===== src/rtl/regpair_bank_incdec.sv =====
// Register-pair file with byte read/write, address latch, two-cycle
// increment/decrement write-back, one-edge pair exchange and wrap pulse.
module regpair_bank_incdec #(
    parameter int DW     = 8,
    parameter int NPAIRS = 6,
    parameter int SELW   = $clog2(NPAIRS)
) (
    input  logic                clk,
    input  logic                rst,
    input  logic                op_valid,
    output logic                op_ready,
    input  logic [2:0]          op,
    input  logic [SELW-1:0]     sel,
    input  logic [SELW-1:0]     src_sel,
    input  logic [DW-1:0]       data_in,
    output logic [DW-1:0]       data_out,
    output logic                data_oe,
    output logic [2*DW-1:0]     address,
    output logic                wrap
);

    localparam int PW = 2 * DW;

    localparam logic [2:0] OP_WR_HI = 3'd0;
    localparam logic [2:0] OP_WR_LO = 3'd1;
    localparam logic [2:0] OP_RD_HI = 3'd2;
    localparam logic [2:0] OP_RD_LO = 3'd3;
    localparam logic [2:0] OP_INC   = 3'd4;
    localparam logic [2:0] OP_DEC   = 3'd5;
    localparam logic [2:0] OP_XCHG  = 3'd6;
    localparam logic [2:0] OP_LATCH = 3'd7;

    typedef enum logic {IDLE = 1'b0, WB = 1'b1} state_t;

    state_t          state_reg, state_next;
    logic [PW-1:0]   pair_reg  [NPAIRS];
    logic [PW-1:0]   pair_next [NPAIRS];
    logic [PW-1:0]   sel_pair, src_pair;
    logic            sel_ok, src_ok;
    logic            accept, start_wb;
    logic [PW-1:0]   latch_reg;
    logic [SELW-1:0] idx_reg;
    logic            dec_reg;
    logic [PW-1:0]   wb_value;
    logic            wrap_cond;
    logic [DW-1:0]   data_out_reg;
    logic            data_oe_reg;
    logic [PW-1:0]   address_reg;
    logic            wrap_reg;

    // Out-of-range selects yield a zero read value and a cleared ok flag.
    always_comb begin
        sel_pair = '0;
        src_pair = '0;
        sel_ok   = 1'b0;
        src_ok   = 1'b0;
        for (int i = 0; i < NPAIRS; i++) begin
            if (sel == SELW'(i)) begin
                sel_pair = pair_reg[i];
                sel_ok   = 1'b1;
            end
            if (src_sel == SELW'(i)) begin
                src_pair = pair_reg[i];
                src_ok   = 1'b1;
            end
        end
    end

    assign accept    = op_valid && op_ready;
    assign start_wb  = accept && sel_ok && ((op == OP_INC) || (op == OP_DEC));
    assign wb_value  = dec_reg ? (latch_reg - PW'(1)) : (latch_reg + PW'(1));
    assign wrap_cond = dec_reg ? (latch_reg == '0) : (latch_reg == '1);

    // Per-pair next-value logic; WB owns the write port while it is active.
    for (genvar gi = 0; gi < NPAIRS; gi++) begin : g_pair
        localparam logic [SELW-1:0] IDX = SELW'(gi);
        logic [PW-1:0] nxt;

        always_comb begin
            nxt = pair_reg[gi];
            if (state_reg == WB) begin
                if (idx_reg == IDX) nxt = wb_value;
            end else if (accept) begin
                case (op)
                    OP_WR_HI: if (sel == IDX) nxt[PW-1:DW] = data_in;
                    OP_WR_LO: if (sel == IDX) nxt[DW-1:0]  = data_in;
                    OP_XCHG: begin
                        if (sel_ok && src_ok) begin
                            if (sel == IDX)          nxt = src_pair;
                            else if (src_sel == IDX) nxt = sel_pair;
                        end
                    end
                    default: ;
                endcase
            end
        end

        assign pair_next[gi] = nxt;
    end

    always_ff @(posedge clk or negedge rst) begin
        if (!rst) begin
            for (int i = 0; i < NPAIRS; i++) pair_reg[i] <= '0;
        end else begin
            for (int i = 0; i < NPAIRS; i++) pair_reg[i] <= pair_next[i];
        end
    end

    // FSM: state register
    always_ff @(posedge clk or negedge rst) begin
        if (!rst) state_reg <= IDLE;
        else      state_reg <= state_next;
    end

    // FSM: next state
    always_comb begin
        state_next = state_reg;
        case (state_reg)
            IDLE:    if (start_wb) state_next = WB;
            WB:      state_next = IDLE;
            default: state_next = IDLE;
        endcase
    end

    // FSM: outputs
    always_comb begin
        op_ready = (state_reg == IDLE);
    end

    always_ff @(posedge clk or negedge rst) begin
        if (!rst) begin
            data_out_reg <= '0;
            data_oe_reg  <= 1'b0;
            address_reg  <= '0;
            wrap_reg     <= 1'b0;
            latch_reg    <= '0;
            idx_reg      <= '0;
            dec_reg      <= 1'b0;
        end else begin
            data_oe_reg <= accept && ((op == OP_RD_HI) || (op == OP_RD_LO));
            if (accept && (op == OP_RD_HI)) data_out_reg <= sel_pair[PW-1:DW];
            if (accept && (op == OP_RD_LO)) data_out_reg <= sel_pair[DW-1:0];
            // Address shows the pre-modify value while the pair is updated.
            if (accept && sel_ok &&
                ((op == OP_INC) || (op == OP_DEC) || (op == OP_LATCH)))
                address_reg <= sel_pair;
            wrap_reg <= (state_reg == WB) && wrap_cond;
            if (start_wb) begin
                latch_reg <= sel_pair;
                idx_reg   <= sel;
                dec_reg   <= (op == OP_DEC);
            end
        end
    end

    assign data_out = data_out_reg;
    assign data_oe  = data_oe_reg;
    assign address  = address_reg;
    assign wrap     = wrap_reg;

endmodule


===== config.mk =====
export PLATFORM = ihp-sg13g2
export DESIGN_NAME = regpair_bank_incdec
export DESIGN_NICKNAME = d
export VERILOG_FILES = /design/src/rtl/regpair_bank_incdec.sv
export SDC_FILE = /design/constraint.sdc
export NUM_CORES = 1
export LEC_CHECK = 0
export BUFFER_PORTS_ARGS = -buffer_cell sg13g2_buf_2
export CAP_MARGIN = 10
export CORE_UTILIZATION = 50
export CTS_CLUSTER_SIZE = 6
export DETAILED_ROUTE_END_ITERATION = 10
export PLACE_DENSITY = 0.66
export SYNTH_ARGS = -nofsm -noshare
export SYNTH_HDL_FRONTEND = slang
export SYNTH_SLANG_ARGS = --single-unit
export TNS_END_PERCENT = 50

===== constraint.sdc =====
create_clock -name clk -period 2.4 [get_ports clk]
set_input_delay 0.48 -clock clk [delete_from_list [all_inputs] [get_ports clk]]
set_output_delay 0.48 -clock clk [all_outputs]
set_load 0.005 [all_outputs]

===== ihp-sg13g2_excerpts/config.mk =====
# Excerpt of ihp-sg13g2/config.mk
# A value set with ?= is a default, which the design's own settings replace.
export DONT_USE_CELLS += \
sg13g2_lgcp_1 \
sg13g2_sighold \
sg13g2_slgcp_1 \
sg13g2_dfrbp_2
export CORE_MARGIN ?= 17.5
export PLACE_DENSITY ?= 0.65
export MIN_ROUTING_LAYER    ?= Metal2
export MAX_ROUTING_LAYER    ?= Metal5

===== ihp-sg13g2_excerpts/tech.lef =====
# Excerpt of ihp-sg13g2/lef/sg13g2_tech.lef
LAYER Metal1
  TYPE ROUTING ;
  DIRECTION HORIZONTAL ;
  PITCH 0.42 ;
  WIDTH 0.16 ;
END Metal1
LAYER Metal2
  TYPE ROUTING ;
  DIRECTION VERTICAL ;
  PITCH 0.48 ;
  WIDTH 0.20 ;
END Metal2
LAYER Metal3
  TYPE ROUTING ;
  DIRECTION HORIZONTAL ;
  PITCH 0.42 ;
  WIDTH 0.20 ;
END Metal3
LAYER Metal4
  TYPE ROUTING ;
  DIRECTION VERTICAL ;
  PITCH 0.48 ;
  WIDTH 0.20 ;
END Metal4
LAYER Metal5
  TYPE ROUTING ;
  DIRECTION HORIZONTAL ;
  PITCH 0.42 ;
  WIDTH 0.20 ;
END Metal5
# Excerpt of ihp-sg13g2/lef/sg13g2_stdcell.lef
SITE CoreSite
  CLASS CORE ;
  SIZE 0.48 BY 3.78 ;
END CoreSite

===== ihp-sg13g2_excerpts/setRC.tcl =====
# Excerpt of ihp-sg13g2/setRC.tcl
# kohm/um and pF/um, for estimates until the routed wires are extracted.
set_layer_rc -layer Metal2 -resistance 2.53519E-03 -capacitance 1.69121E-04
set_layer_rc -layer Metal3 -resistance 1.54329E-03 -capacitance 1.82832E-04
set_layer_rc -layer Metal4 -resistance 6.31424E-04 -capacitance 1.66454E-04
set_layer_rc -layer Metal5 -resistance 6.84051E-04 -capacitance 8.57431E-05
set_wire_rc -signal -resistance 2.07259E-03 -capacitance 1.73072E-04
set_wire_rc -clock -resistance 2.48603E-03 -capacitance 1.44812E-04

===== ihp-sg13g2_excerpts/cells.lib =====
/* An excerpt, not the whole library; the values are those that the flow read. Cells: for some kinds
   of gate, the type with the most instances after synthesis of the first run. Some cells of the
   worst setup path after synthesis of the first run are included. Some of that path's arcs have
   their delay table, in full. Of an arc's conditions, only those that set its delay on the path are
   kept. Other cells, attributes and tables are omitted. */
/* ihp-sg13g2/lib/sg13g2_stdcell_typ_1p20V_25C.lib */
library (sg13g2_stdcell_typ_1p20V_25C) {
  delay_model : table_lookup;
  capacitive_load_unit (1,pf);
  leakage_power_unit : "1pW";
  time_unit : "1ns";
  voltage_unit : "1V";
  nom_temperature : 25;
  nom_voltage : 1.2;
  operating_conditions (sg13g2_stdcell_typ_1p20V_25C) {
    process : 1;
    temperature : 25;
    voltage : 1.2;
  }
  lu_table_template (TIMING_DELAY_7x7ds1) {
    variable_1 : input_net_transition;
    variable_2 : total_output_net_capacitance;
  }
  cell (sg13g2_a22oi_1) {
    area : 10.8486;
    cell_leakage_power : 138.865;
    pin (Y) {
      direction : "output";
      function : "!((A1*A2)+(B1*B2))";
    }
    pin (A1) {
      direction : "input";
      capacitance : 0.00310361;
      rise_capacitance : 0.00308057;
      fall_capacitance : 0.00312665;
    }
    pin (A2) {
      direction : "input";
      capacitance : 0.00309569;
      rise_capacitance : 0.00314706;
      fall_capacitance : 0.00304433;
    }
    pin (B1) {
      direction : "input";
      capacitance : 0.00303787;
      rise_capacitance : 0.00317505;
      fall_capacitance : 0.0029007;
    }
    pin (B2) {
      direction : "input";
      capacitance : 0.00301539;
      rise_capacitance : 0.00307879;
      fall_capacitance : 0.002952;
    }
  }
  cell (sg13g2_buf_4) {
    area : 14.5152;
    pin (X) {
      direction : "output";
      function : "A";
      timing () {
        related_pin : "A";
        timing_sense : positive_unate;
        timing_type : combinational;
        cell_fall (TIMING_DELAY_7x7ds1) {
          index_1 ("0.0186, 0.0966, 0.174, 0.3294, 0.6408, 1.263, 2.5074");
          index_2 ("0.001, 0.0936, 0.156, 0.2592, 0.432, 0.72, 1.2");
          values ( \
            "0.0624446, 0.126646, 0.162059, 0.219971, 0.3164, 0.47678, 0.744084", \
            "0.0998451, 0.165055, 0.200625, 0.258456, 0.354944, 0.515315, 0.782426", \
            "0.124525, 0.191821, 0.227359, 0.285247, 0.381483, 0.541902, 0.809068", \
            "0.159644, 0.231784, 0.267445, 0.325087, 0.421314, 0.581694, 0.848629", \
            "0.206049, 0.287523, 0.324136, 0.381138, 0.476863, 0.636349, 0.903047", \
            "0.260422, 0.356317, 0.393672, 0.451581, 0.546171, 0.704788, 0.970741", \
            "0.316414, 0.433542, 0.476436, 0.536923, 0.632485, 0.792146, 1.05667" \
          );
        }
      }
    }
    pin (A) {
      direction : "input";
      capacitance : 0.00370215;
      rise_capacitance : 0.0038592;
      fall_capacitance : 0.00354511;
    }
  }
  cell (sg13g2_dfrbpq_1) {
    area : 48.9888;
    cell_leakage_power : 510.516;
    pin (Q) {
      direction : "output";
      function : "IQ";
    }
    pin (CLK) {
      direction : "input";
      capacitance : 0.00276968;
      rise_capacitance : 0.00296935;
      fall_capacitance : 0.00253673;
    }
    pin (D) {
      direction : "input";
      capacitance : 0.00141962;
      rise_capacitance : 0.00140953;
      fall_capacitance : 0.00142972;
    }
    pin (RESET_B) {
      direction : "input";
      capacitance : 0.00508666;
      rise_capacitance : 0.00509659;
      fall_capacitance : 0.00507838;
    }
    ff (IQ,IQN) {
      clear : "RESET_B'";
      clocked_on : "CLK";
      next_state : "D";
    }
  }
  cell (sg13g2_mux2_1) {
    area : 18.144;
    cell_leakage_power : 246.339;
    pin (X) {
      direction : "output";
      function : "(!S*A0)+(S*A1)";
      timing () {
        related_pin : "S";
        timing_sense : negative_unate;
        timing_type : combinational;
        when : "(A0 * !A1)";
        cell_fall (TIMING_DELAY_7x7ds1) {
          index_1 ("0.0186, 0.0966, 0.174, 0.3294, 0.6408, 1.263, 2.5074");
          index_2 ("0.001, 0.0234, 0.039, 0.0648, 0.108, 0.18, 0.3");
          values ( \
            "0.138607, 0.204684, 0.240811, 0.299048, 0.395457, 0.555442, 0.821987", \
            "0.171992, 0.237997, 0.274246, 0.332492, 0.428918, 0.58914, 0.855724", \
            "0.193266, 0.259153, 0.295551, 0.353757, 0.450214, 0.610351, 0.876965", \
            "0.223782, 0.289763, 0.326061, 0.384371, 0.480781, 0.640974, 0.90745", \
            "0.268417, 0.334422, 0.370815, 0.429111, 0.525507, 0.685743, 0.952196", \
            "0.330238, 0.396961, 0.433315, 0.491585, 0.588106, 0.748273, 1.01484", \
            "0.412935, 0.481315, 0.517845, 0.576458, 0.672935, 0.833431, 1.0999" \
          );
        }
      }
    }
    pin (A0) {
      direction : "input";
      capacitance : 0.00278055;
      rise_capacitance : 0.00282301;
      fall_capacitance : 0.00273808;
    }
    pin (A1) {
      direction : "input";
      capacitance : 0.00288461;
      rise_capacitance : 0.0029269;
      fall_capacitance : 0.00284232;
    }
    pin (S) {
      direction : "input";
      capacitance : 0.00505031;
      rise_capacitance : 0.00509659;
      fall_capacitance : 0.00500403;
    }
  }
  cell (sg13g2_nand2_1) {
    area : 7.2576;
    cell_leakage_power : 81.2456;
    pin (Y) {
      direction : "output";
      function : "!(A*B)";
    }
    pin (A) {
      direction : "input";
      capacitance : 0.00288593;
      rise_capacitance : 0.00292764;
      fall_capacitance : 0.00284422;
    }
    pin (B) {
      direction : "input";
      capacitance : 0.00297812;
      rise_capacitance : 0.00309603;
      fall_capacitance : 0.0028602;
    }
  }
}

The excerpt's cells in the synthesized netlist of the first run
{ "synth_cells_by_type": {"columns": ["lib_cell", "n", "area_um2"], "rows": [
  ["dfrbpq_1", 143, 7005.4],
  ["mux2_1", 118, 2141.0],
  ["a22oi_1", 116, 1258.4],
  ["nand2_1", 97, 704.0],
  ["buf_4", 25, 362.9],
  ["other types (32)", 791, 7796.5],
  ["all cells", 1290, 19268.2]
]} }

Worst setup path after synthesis of the first run, arc by arc
No wires, ideal clock.
{ "synth_path_start": {"kind": "input port to flip-flop", "port_arrival_ns": 0.4800} }
{ "synth_path_arcs": {"columns": ["lib_cell", "pins", "edge_in_out", "input_transition_ns", "fanout", "load_cap_pF", "arc_delay_ns"], "rows": [
  ["buf_8", "A to X", "fall to fall", 0.0000, 10, 0.0311, 0.0647],
  ["nand3b_1", "A_N to Y", "fall to fall", 0.0266, 1, 0.0036, 0.0950],
  ["buf_4", "A to X", "fall to fall", 0.0573, 5, 0.0162, 0.0916],
  ["and2_1", "B to X", "fall to fall", 0.0287, 1, 0.0036, 0.0725],
  ["buf_4", "A to X", "fall to fall", 0.0235, 5, 0.0164, 0.0754],
  ["buf_4", "A to X", "fall to fall", 0.0277, 10, 0.0302, 0.0871],
  ["o21ai_1", "B1 to Y", "fall to rise", 0.0379, 1, 0.0025, 0.0377],
  ["and3_1", "A to X", "rise to rise", 0.0717, 1, 0.0027, 0.1172],
  ["buf_2", "A to X", "rise to rise", 0.0319, 5, 0.0136, 0.0818],
  ["buf_2", "A to X", "rise to rise", 0.0399, 10, 0.0341, 0.1172],
  ["mux2_1", "S to X", "rise to fall", 0.0798, 1, 0.0014, 0.1661]
]} }
{ "synth_capture": {"t_arrival_ns": 1.4865, "required_ns": 2.2781, "slack_ns": 0.7916} }

==> results by group, run 1 <==
Synth
  – Top area cells in the synthesized netlist: sg13g2_dfrbpq_1 36%, sg13g2_mux2_1 11%, sg13g2_a22oi_1 6.5%
  – Most frequent cells after synthesis: 143 x sg13g2_dfrbpq_1, 118 x sg13g2_mux2_1, 116 x sg13g2_a22oi_1
  – Cell with the most instances after synthesis: sg13g2_dfrbpq_1
  – Mean area per synthesized cell: between 10 and 15 um2
  – Number of unique standard cell types used by synthesis: 37
  – Syn nets: 1310
  – Seq cells post-synth: around 140
  – Total of warnings raised by yosys: 1
  – Library cell occupying the most area in the post-synthesis netlist: sg13g2_dfrbpq_1
  – Area share of the largest cell type after synthesis: a little over a third
  – Synth Instances: approximately 1300
  – Sequential-to-total area share from yosys stat: a little over a third
  – Flip-flop cell with the highest count after synthesis: sg13g2_dfrbpq_1
  – Total standard cell area after synthesis: between 0.015 and 0.02 mm2

Placed design
  – Post-place setup slack: between 0.2 and 0.3 ns
  – Final estimated routing congestion in global placement: between 0.5 and 0.6
  – Estimated wirelength of the detail-placed design: around 41 mm
  – Count of buffers inserted at the top-level ports: 46

Pwr
  – Reported leakage power: between 1000 and 1500 nW
  – Fraction of power spent switching nets: between 20% and 30%
  – Clock power frac: 31.1%
  – Power density cells: around 440 mW/mm2
  – Comb power frac: 21.1%
  – Portion of total power attributed to sequential cells: between 40 and 50%
  – Switching power: between 0.002 and 0.0025 W
  – Max VDD drop: between 9000 and 10000 uV
  – Internal power of the cells: 0.00693 W

Clock tree
  – Setup Buffers After CTS: 0
  – Source-to-sink clock delay at the later pin of the worst-skew pair: roughly 0.37 ns
  – Post-CTS sizing: 0
  – Reg clk slew, reported paths: around 0.030 ns
  – Hold buffer count at CTS: 0
  – CTS H-tree depth: 5
  – Clock Path Buffers: 3
  – Clock tree from TritonCTS: built
  – Number of clock sinks seen by CTS: 143
  – Number of CTS-inserted buffers: 49
  – Clock tree root buffer cell: sg13g2_buf_8

Critical path
  – Element type at the critical path start: flip-flop
  – Data required time of the worst path: 2.65 ns
  – WP data arrival: between 2 and 2.5 ns
  – Critical Path Fanout Max: 8
  – Critical path type: flip-flop to flip-flop
  – Critical path capture point type: flip-flop
  – Reg2Reg Depth: 9

Routing
  – Overall via count from detail_route: 11100
  – Remaining design rule violation count: 0
  – Metal2 layer wirelength in the final routing: ~23 mm
  – WL/cell: between 30 and 40 um
  – Uppermost metal layer occupied by signal nets: Metal5
  – DR WL Metal3: between 20 and 25 mm
  – Metal4 routed WL: slightly above 5 mm
  – Final antenna-violating net count: 0
  – Number of violations reported at the end of detailed-routing iteration 0: ~1000
  – Number of iterations in the first detailed-routing pass: 6
  – Post-detailed-route via-to-cell ratio: approximately 7.8
  – Total routed wirelength: between 50 and 60 mm

Global route
  – Antenna violations before repair: 0
  – Remaining global-route overflow: 0
  – First-pass GRT wire length: slightly below 80 mm
  – Vias in the first global route: roughly 11000
  – Global routing usage summed across all routing layers: between 10% and 20%
  – Largest net degree at the start of global routing: 17

Timing
  – Total setup violations reported at the end of the flow: 0
  – Unrepaired setup endpoints after global routing: no
  – Final hold vios: 0
  – Top achievable clock speed: 522 MHz
  – Clock Skews: approximately 0.0087 ns
  – Shortest period the worst path allows: approximately 1.9 ns
  – Slew margin rel.: around 79%
  – Post-layout worst setup margin: around 0.49 ns
  – Total negative setup slack: 0 ns
  – Share of the cycle needed by the critical path after routing: about four fifths
  – Measured slew at the worst slew-check pin: roughly 0.53 ns
  – Max Slew Vio Count: 0
  – Max-fanout violation count: 1

Layout
  – Share of final-layout standard cells stronger than drive strength 1: a little under 10%
  – Antenna cells: 0
  – Layout net count: approximately 1400
  – Share of the core filled with cells: 55.8%
  – Largest register FFs: 96
  – Area Overhead vs Synth: 9.29%
  – Number of filler cells placed in the layout: around 2100

Floorplanning
  – Standard-cell row count: 51
  – TAP cells: 0
  – Core area: ~0.038 mm2
  – Die width: 231 um
  – Initial core utilization: 51.0%
  – Die Height: 231 um
  – Number of ports placed on the die boundary: 47
  – Area of the die: around 0.054 mm2

Job
  – Max Cap Violations: 0

Min path
  – Type of the tightest min-delay check: flip-flop to flip-flop
  – Hold path cells: 2

Status
  – Failing checks: max-fanout violations
  – Result of the run: finished with violations
[stage by stage]
| step | instances | power [W] | cell area, um2 | hold WS [ns] |
|---|---|---|---|---|
| final | 1420 | 0.00937 | 21100 | 0.283 |
| after global routing | 1420 | 0.00970 | 21100 | 0.300 |
| after CTS | 1420 | 0.00932 | 21100 | 0.285 |
| after detailed placement | 1356 | 0.00641 | 19500 | 0.277 |
| after global placement | 1356 | 0.00638 | 19500 | 0.273 |
| after floorplan | 1290 | 0.00584 | 19300 | 0.270 |
[power groups by stage]
stage                     logic (W)  clock network, W  registers, W
after detailed placement    0.00193                 0       0.00448
after floorplan             0.00152                 0       0.00431
after global routing        0.00214           0.00303       0.00453
final                       0.00198           0.00292       0.00448
after global placement      0.00191                 0       0.00448
after CTS                   0.00194           0.00291       0.00447
[cells in the final DEF, fill, tap and decap left out, types with 16 or more instances in the layout]
cell type,count
sg13g2_mux2_1,118
sg13g2_a21o_1,33
sg13g2_inv_1,79
sg13g2_a221oi_1,69
sg13g2_nand2_1,97
sg13g2_a22oi_1,116
sg13g2_and2_1,28
sg13g2_buf_2,56
sg13g2_buf_1,160
sg13g2_nor3_1,22
sg13g2_buf_8,36
sg13g2_buf_16,16
sg13g2_nand2b_1,17
sg13g2_nor2_1,76
sg13g2_nand3_1,34
sg13g2_o21ai_1,92
sg13g2_dfrbpq_1,143
sg13g2_nor4_1,17
sg13g2_nor2b_1,37
sg13g2_a21oi_1,75
[worst max-delay path, cell delays in order (launching register included)]
cell	delay, ns
sg13g2_dfrbpq_1	0.26
sg13g2_buf_2	0.17
sg13g2_buf_1	0.16
sg13g2_buf_1	0.16
sg13g2_nor2b_1	0.15
sg13g2_o21ai_1	0.18
sg13g2_o21ai_1	0.13
sg13g2_and4_1	0.33
sg13g2_o21ai_1	0.12
sg13g2_mux2_1	0.13
[worst paths after layout]
| kind | from | end | slack [ns] |
|---|---|---|---|
| max in group asynchronous | rst | address[12] | 1.32 |
| setup / recovery | dec_reg | pair_reg[23] | 0.49 |
| hold / removal | address[13] | address[13] | 0.28 |
| hold reg to reg | address[13] | address[13] | 0.28 |
| setup reg to reg | dec_reg | pair_reg[23] | 0.49 |
| min in group asynchronous | rst | pair_reg[70] | 0.34 |
[cell type report]
| type | instances | area [um2] | share of cell area (%) |
|---|---|---|---|
| clock buffer | 49 | 1500 | 7.14 |
| clock inverter | 15 | 81.6 | 0.388 |
| sequential | 143 | 7010 | 33.3 |
| inverter | 66 | 363 | 1.72 |
| multi-input combinational | 923 | 10300 | 48.9 |
| timing repair buffer | 224 | 1810 | 8.61 |
[layer usage]
metal   up-vias  global-route usage [%]
Metal5        -                   0.218
Metal3      703                    21.1
Metal2     5279                    30.2
Metal4       31                    1.01
Metal1     5041                       -
[logic make-up (layout without fill, tap and decap cells)]
group	after synthesis	in the layout	share of synthesized area [%]
AND/OR/NAND/NOR	398	398	18.5
AO/OA/AOI/OAI	395	395	22.5
multiplexers	121	121	11.7
flip-flops	143	143	36.4
buffers and inverters	224	354	10.2
XOR/XNOR	9	9	0.678
(Power assumes the default switching activity.)
==> inputs of run 2 (changes only) <==
clock period = 2 ns   (was 2.4 ns; I/O delays follow)
==> run 2 against run 1 <==
  * The run still ends with max-fanout violations unresolved
  * Via count is 0.28% lower
  * Count of clock-buffer cells in the layout is the same
  * Setup slack worse by 0.29 ns
  * Sequential cell count unchanged
  * Design area is 2.4% higher
  * Fmax up 6.3%
  * Clock power is 20% higher
  * Critical path type unchanged
==> results by group, run 2 (synthesized netlist as in run 1, its figures left out) <==
Status
  – Result of the run: finished with violations
  – Failing checks: max-fanout violations

Global route
  – Remaining global-route overflow: 0
  – First-pass GRT wire length: slightly below 80 mm
  – Antenna violations before repair: 0
  – Global routing usage summed across all routing layers: approximately an eighth
  – Largest net degree at the start of global routing: 17
  – Vias in the first global route: roughly 10000

Routing
  – Metal4 routed WL: a little under 5 mm
  – DR WL Metal3: around 24 mm
  – Final antenna-violating net count: 0
  – Metal2 layer wirelength in the final routing: 23.7 mm
  – Number of violations reported at the end of detailed-routing iteration 0: 966
  – Number of iterations in the first detailed-routing pass: 5
  – Overall via count from detail_route: about 11000
  – WL/cell: 36.3 um
  – Total routed wirelength: 52.8 mm
  – Uppermost metal layer occupied by signal nets: Metal5
  – Remaining design rule violation count: 0
  – Post-detailed-route via-to-cell ratio: approximately 7.6

Placed design
  – Estimated wirelength of the detail-placed design: a little over 40 mm
  – Count of buffers inserted at the top-level ports: 46
  – Final estimated routing congestion in global placement: roughly 0.52
  – Post-place setup slack: slightly below 0.04 ns

Layout
  – Area of combinational cells with multiple inputs: 0.0103 mm2
  – Antenna cells: 0
  – Largest register FFs: 96
  – Highest-count cells in the layout ignoring fill and taps: 158 x sg13g2_buf_1, 143 x sg13g2_dfrbpq_1, 118 x sg13g2_mux2_1
  – Area taken by flip-flops and latches: about 0.007 mm2
  – Share of the core filled with cells: ~57%
  – Most common cell after layout, fill and taps aside: sg13g2_buf_1
  – Area Overhead vs Synth: 11.9%
  – Layout net count: about 1500
  – Share of final-layout standard cells stronger than drive strength 1: a little under an eighth
  – Number of filler cells placed in the layout: about 2100

Clock tree
  – Source-to-sink clock delay at the later pin of the worst-skew pair: 0.38 ns
  – Clock tree root buffer cell: sg13g2_buf_8
  – Number of CTS-inserted buffers: just under 50
  – Reg clk slew, reported paths: about 0.030 ns
  – Number of clock sinks seen by CTS: 143
  – Post-CTS sizing: 0
  – Clock tree from TritonCTS: built
  – Clock Path Buffers: 3
  – Hold buffer count at CTS: 0
  – CTS H-tree depth: 5
  – Setup Buffers After CTS: 0

Timing
  – Unrepaired setup endpoints after global routing: no
  – Worst hold margin: ~0.28 ns
  – Shortest period the worst path allows: between 1.5 and 2 ns
  – Final hold vios: 0
  – Measured slew at the worst slew-check pin: roughly 0.51 ns
  – Max Slew Vio Count: 0
  – Share of the cycle needed by the critical path after routing: 90.0%
  – Post-layout worst setup margin: roughly 0.20 ns
  – Slew margin rel.: roughly four fifths
  – Total setup violations reported at the end of the flow: 0
  – Clock Skews: between 0.01 and 0.015 ns
  – Total negative setup slack: 0 ns
  – Max-fanout violation count: 1
  – Top achievable clock speed: between 500 and 600 MHz

Floorplanning
  – Die width: between 200 and 250 um
  – Number of ports placed on the die boundary: between 40 and 50
  – Initial core utilization: 51.0%
  – Area of the die: 0.0535 mm2
  – Core area: 0.0378 mm2
  – Standard-cell row count: 51
  – TAP cells: 0
  – Die Height: about 230 um

Min path
  – Type of the tightest min-delay check: flip-flop to flip-flop
  – Hold path cells: 2
  – Terminating pin of the worst hold path: address[13]
  – Hold path startpoint: address[13]

Critical path
  – Reg-to-reg startpoint: latch_reg[2]
  – Data required time of the worst path: between 2 and 2.5 ns
  – Critical path capture point type: flip-flop
  – Endpoint of the lowest-slack register-to-register path: pair_reg[52]
  – Critical Path Fanout Max: 6
  – Element type at the critical path start: flip-flop
  – Reg2Reg Depth: 7
  – Flop-to-flop setup slack: 0.20 ns
  – WP data arrival: roughly 2.1 ns
  – Critical path type: flip-flop to flip-flop

Pwr
  – Max VDD drop: roughly 11000 uV
  – Power density cells: 524 mW/mm2
  – Reported leakage power: ~1100 nW

Job
  – Max Cap Violations: 0
-- run 2: worst max-delay path by stage --
stage	from	end	cells past startpoint
floorplan	op[0]	pair_reg[2]	11
global placement	sel[2]	pair_reg[74]	10
detailed placement	sel[2]	pair_reg[16]	9
CTS	latch_reg[2]	pair_reg[52]	7
global route	latch_reg[2]	pair_reg[52]	7
finish	latch_reg[2]	pair_reg[52]	7
-- run 2: critical path, cell delays in order (launching register included) --
cell             delay [ns]
sg13g2_dfrbpq_1        0.22
sg13g2_buf_1           0.15
sg13g2_nand3_1         0.17
sg13g2_a221oi_1        0.27
sg13g2_xnor2_1         0.15
sg13g2_a22oi_1         0.42
sg13g2_a21oi_1         0.18
sg13g2_a21o_1          0.14
-- run 2: cell type report --
class / count / share of cell area [%]
multi-input combinational: 923 / 47.8
clock buffer: 49 / 6.98
inverter: 66 / 1.68
clock inverter: 15 / 0.379
sequential: 143 / 32.5
timing repair buffer: 259 / 10.7
-- run 2: where the power goes --
group,total (W),switching [W],internal [W]
logic,0.00242,0.00135,0.00108
clock network,0.00351,0.00111,0.00239
registers,0.00536,0.000467,0.00489
total,0.0113,0.00293,0.00837
-- run 2: per-stage QoR --
step,area (um2),total power [W],instances
after floorplan,19300,0.00700,1290
after global placement,20000,0.00770,1391
after detailed placement,20000,0.00774,1391
after CTS,21600,0.0112,1455
after global routing,21600,0.0117,1455
final,21600,0.0113,1455
-- run 2: layer usage --
metal / vias up / GRT usage, %
Metal1: 5097 / -
Metal2: 5206 / 30.3
Metal3: 703 / 20.8
Metal4: 17 / 0.827
Metal5: - / 0.00642
==> inputs of run 3 (changes only) <==
CORE_MARGIN = 20   (was unset)
clock period = 2.1 ns   (was 2 ns; I/O delays follow)
==> run 3 against run 2 <==
  * The flow still finishes with violations (max-fanout violations)
  * Worst hold slack improved by 0.0056 ns
  * Die area rose by 4.4%
  * Fmax rose by 0.94%
  * Total power fell by 4.7%
  * Critical endpoint is now pair_reg[93]
  * Critical path depth did not move
  * Clock power fell by 5%
  * Clock skew fell by 0.0020 ns
  * Setup slack improved by 0.12 ns
  * Utilization fell by 0.42 points
  * Register-to-register slack improved by 0.12 ns
  * Largest power group unchanged
  * Count of clock-buffer cells in the layout did not move
==> results by group, run 3 (synthesized netlist as in run 1, its figures left out) <==
Routing
  – Number of violations reported at the end of detailed-routing iteration 0: roughly 1100
  – WL/cell: between 30 and 40 um
  – Number of iterations in the first detailed-routing pass: 5
  – Final antenna-violating net count: 0
  – Remaining design rule violation count: 0
  – Overall via count from detail_route: 11100
  – Total routed wirelength: 53.7 mm
  – Post-detailed-route via-to-cell ratio: 7.64

Floorplanning
  – TAP cells: 0
  – Initial core utilization: between 50 and 60%
  – Area of the die: about 0.056 mm2
  – Core area: about 0.038 mm2
  – Die Height: around 240 um
  – Number of ports placed on the die boundary: 47
  – Die width: 236 um
  – Standard-cell row count: between 50 and 60

Pwr
  – Max VDD drop: 9130 uV
  – Fraction of power spent switching nets: 26.1%
  – Switching power: around 0.0028 W
  – Clock power frac: 31.1%
  – Power density cells: a little over 500 mW/mm2
  – Comb power frac: roughly a fifth
  – Portion of total power attributed to sequential cells: a little under half
  – Reported leakage power: ~1100 nW
  – Internal power of the cells: 0.00795 W

Layout
  – Most common cell after layout, fill and taps aside: sg13g2_buf_1
  – Layout net count: around 1500
  – Antenna cells: 0
  – Number of filler cells placed in the layout: about 2100
  – Highest-count cells in the layout ignoring fill and taps: 172 x sg13g2_buf_1, 143 x sg13g2_dfrbpq_1, 118 x sg13g2_mux2_1
  – Count of placed standard cells in the final layout, fillers left out: roughly 1500
  – Share of final-layout standard cells stronger than drive strength 1: between 10% and 20%
  – Largest register FFs: between 90 and 100
  – Area Overhead vs Synth: 11.0%

Clock tree
  – Reg clk slew, reported paths: about 0.030 ns
  – Source-to-sink clock delay at the later pin of the worst-skew pair: between 0.3 and 0.4 ns
  – Number of clock sinks seen by CTS: approximately 140
  – Clock Path Buffers: 3
  – Clock tree from TritonCTS: built
  – Clock tree root buffer cell: sg13g2_buf_8
  – Post-CTS sizing: 0
  – Hold buffer count at CTS: 0
  – CTS H-tree depth: 5
  – Setup Buffers After CTS: 0
  – Number of CTS-inserted buffers: 49

Placed design
  – Placed Cells: between 1000 and 1500
  – Count of buffers inserted at the top-level ports: 46
  – Final estimated routing congestion in global placement: slightly below 0.6
  – Estimated wirelength of the detail-placed design: 41.2 mm

Timing
  – Unrepaired setup endpoints after global routing: no
  – Measured slew at the worst slew-check pin: between 0.4 and 0.5 ns
  – Top achievable clock speed: about 560 MHz
  – Share of the cycle needed by the critical path after routing: 84.9%
  – Max-fanout violation count: 1
  – Final hold vios: 0
  – Worst hold margin: about 0.28 ns
  – Total setup violations reported at the end of the flow: 0
  – Max Slew Vio Count: 0
  – Shortest period the worst path allows: 1.78 ns
  – Clock Skews: ~0.012 ns
  – Slew margin rel.: ~82%
  – Total negative setup slack: 0 ns

Global route
  – Largest net degree at the start of global routing: 17
  – First-pass GRT wire length: just under 80 mm
  – Remaining global-route overflow: 0
  – Vias in the first global route: approximately 11000
  – Global routing usage summed across all routing layers: 12.7%
  – Antenna violations before repair: 0

Critical path
  – Worst setup path endpoint: pair_reg[93]
  – Slowest cell on the critical path: sg13g2_nand4_1
  – Element type at the critical path start: flip-flop
  – Critical Path Fanout Max: 7
  – Stage delay of the slowest cell on the critical path: slightly above 0.3 ns
  – CP Cell Sequence: buf_1 > nand4_1 > nor3_2 > nor2b_1 > a221oi_1 > buf_1 > a22oi_1
  – Endpoint of the lowest-slack register-to-register path: pair_reg[93]
  – Critical path capture point type: flip-flop
  – Critical path type: flip-flop to flip-flop
  – Data required time of the worst path: ~2.3 ns
  – Critical Path Most Common Cell: sg13g2_buf_1
  – Reg2Reg Depth: 7
  – Reg-to-reg startpoint: latch_reg[0]
  – CP startpoint: latch_reg[0]
  – WP data arrival: 2.01 ns
  – Flop-to-flop setup slack: 0.32 ns

Min path
  – Type of the tightest min-delay check: flip-flop to flip-flop

Status
  – Failing checks: max-fanout violations
  – Result of the run: finished with violations

Job
  – Max Cap Violations: 0
[run 3: changes by cell type in the layout (fill, tap and decap cells not counted)]
| cell | before | now |
|---|---|---|
| sg13g2_buf_4 | 8 | 3 |
| sg13g2_buf_8 | 47 | 39 |
| sg13g2_buf_1 | 158 | 172 |
[run 3: critical path: cells and delay by family (launching register included)]
kind	cells	cell delay (ns)
simple gates	3	0.62
buf+inv	2	0.40
compound gates	2	0.37
flops	1	0.25
[run 3: worst min path at each step]
stage | start | end | slack, ns | cells after the start
floorplan | data_out[7] | data_out[7] | 0.27 | 2
global placement | data_out[3] | data_out[3] | 0.27 | 2
detailed placement | address[13] | address[13] | 0.28 | 2
CTS | address[13] | address[13] | 0.29 | 2
global route | data_out[2] | data_out[2] | 0.30 | 2
finish | address[13] | address[13] | 0.28 | 2
[run 3: metrics by stage]
step	cell area, um2	setup WS (ns)	utilization, %	power (W)
2_1_floorplan	19300	0.552	-	0.00667
3_3_place_gp	19800	0.0617	52.5	0.00732
3_5_place_dp	19800	0.115	52.5	0.00737
4_1_cts	21400	0.292	56.7	0.0107
5_1_grt	21400	0.0942	56.7	0.0111
6_report	21400	0.316	56.7	0.0108
[run 3: area by class of cell]
type	instances	area (um2)	area share [%]
inverters	66	363	1.70
repair buffers	260	2150	10.0
flip-flops and latches	143	7010	32.7
clock buffers	49	1500	7.03
clock inverters	15	81.6	0.382
multi-input cells	923	10300	48.1
[run 3: power groups by stage]
stage	clock network (W)	registers [W]	logic (W)
CTS	0.00334	0.00510	0.00226
finish	0.00334	0.00512	0.00230
detailed placement	0	0.00513	0.00224
floorplan	0	0.00493	0.00174
global placement	0	0.00512	0.00220
global route	0.00347	0.00518	0.00248
[run 3: metal layers]
metal | GRT usage (%) | vias up | share of wire, % | wire length [um]
Metal5 | 0.0688 | - | 0.38 | 204
Metal4 | 1.59 | 21 | 10 | 5450
Metal3 | 20.3 | 680 | 45 | 24100
Metal2 | 29.8 | 5325 | 45 | 24000
Metal1 | - | 5099 | - | -
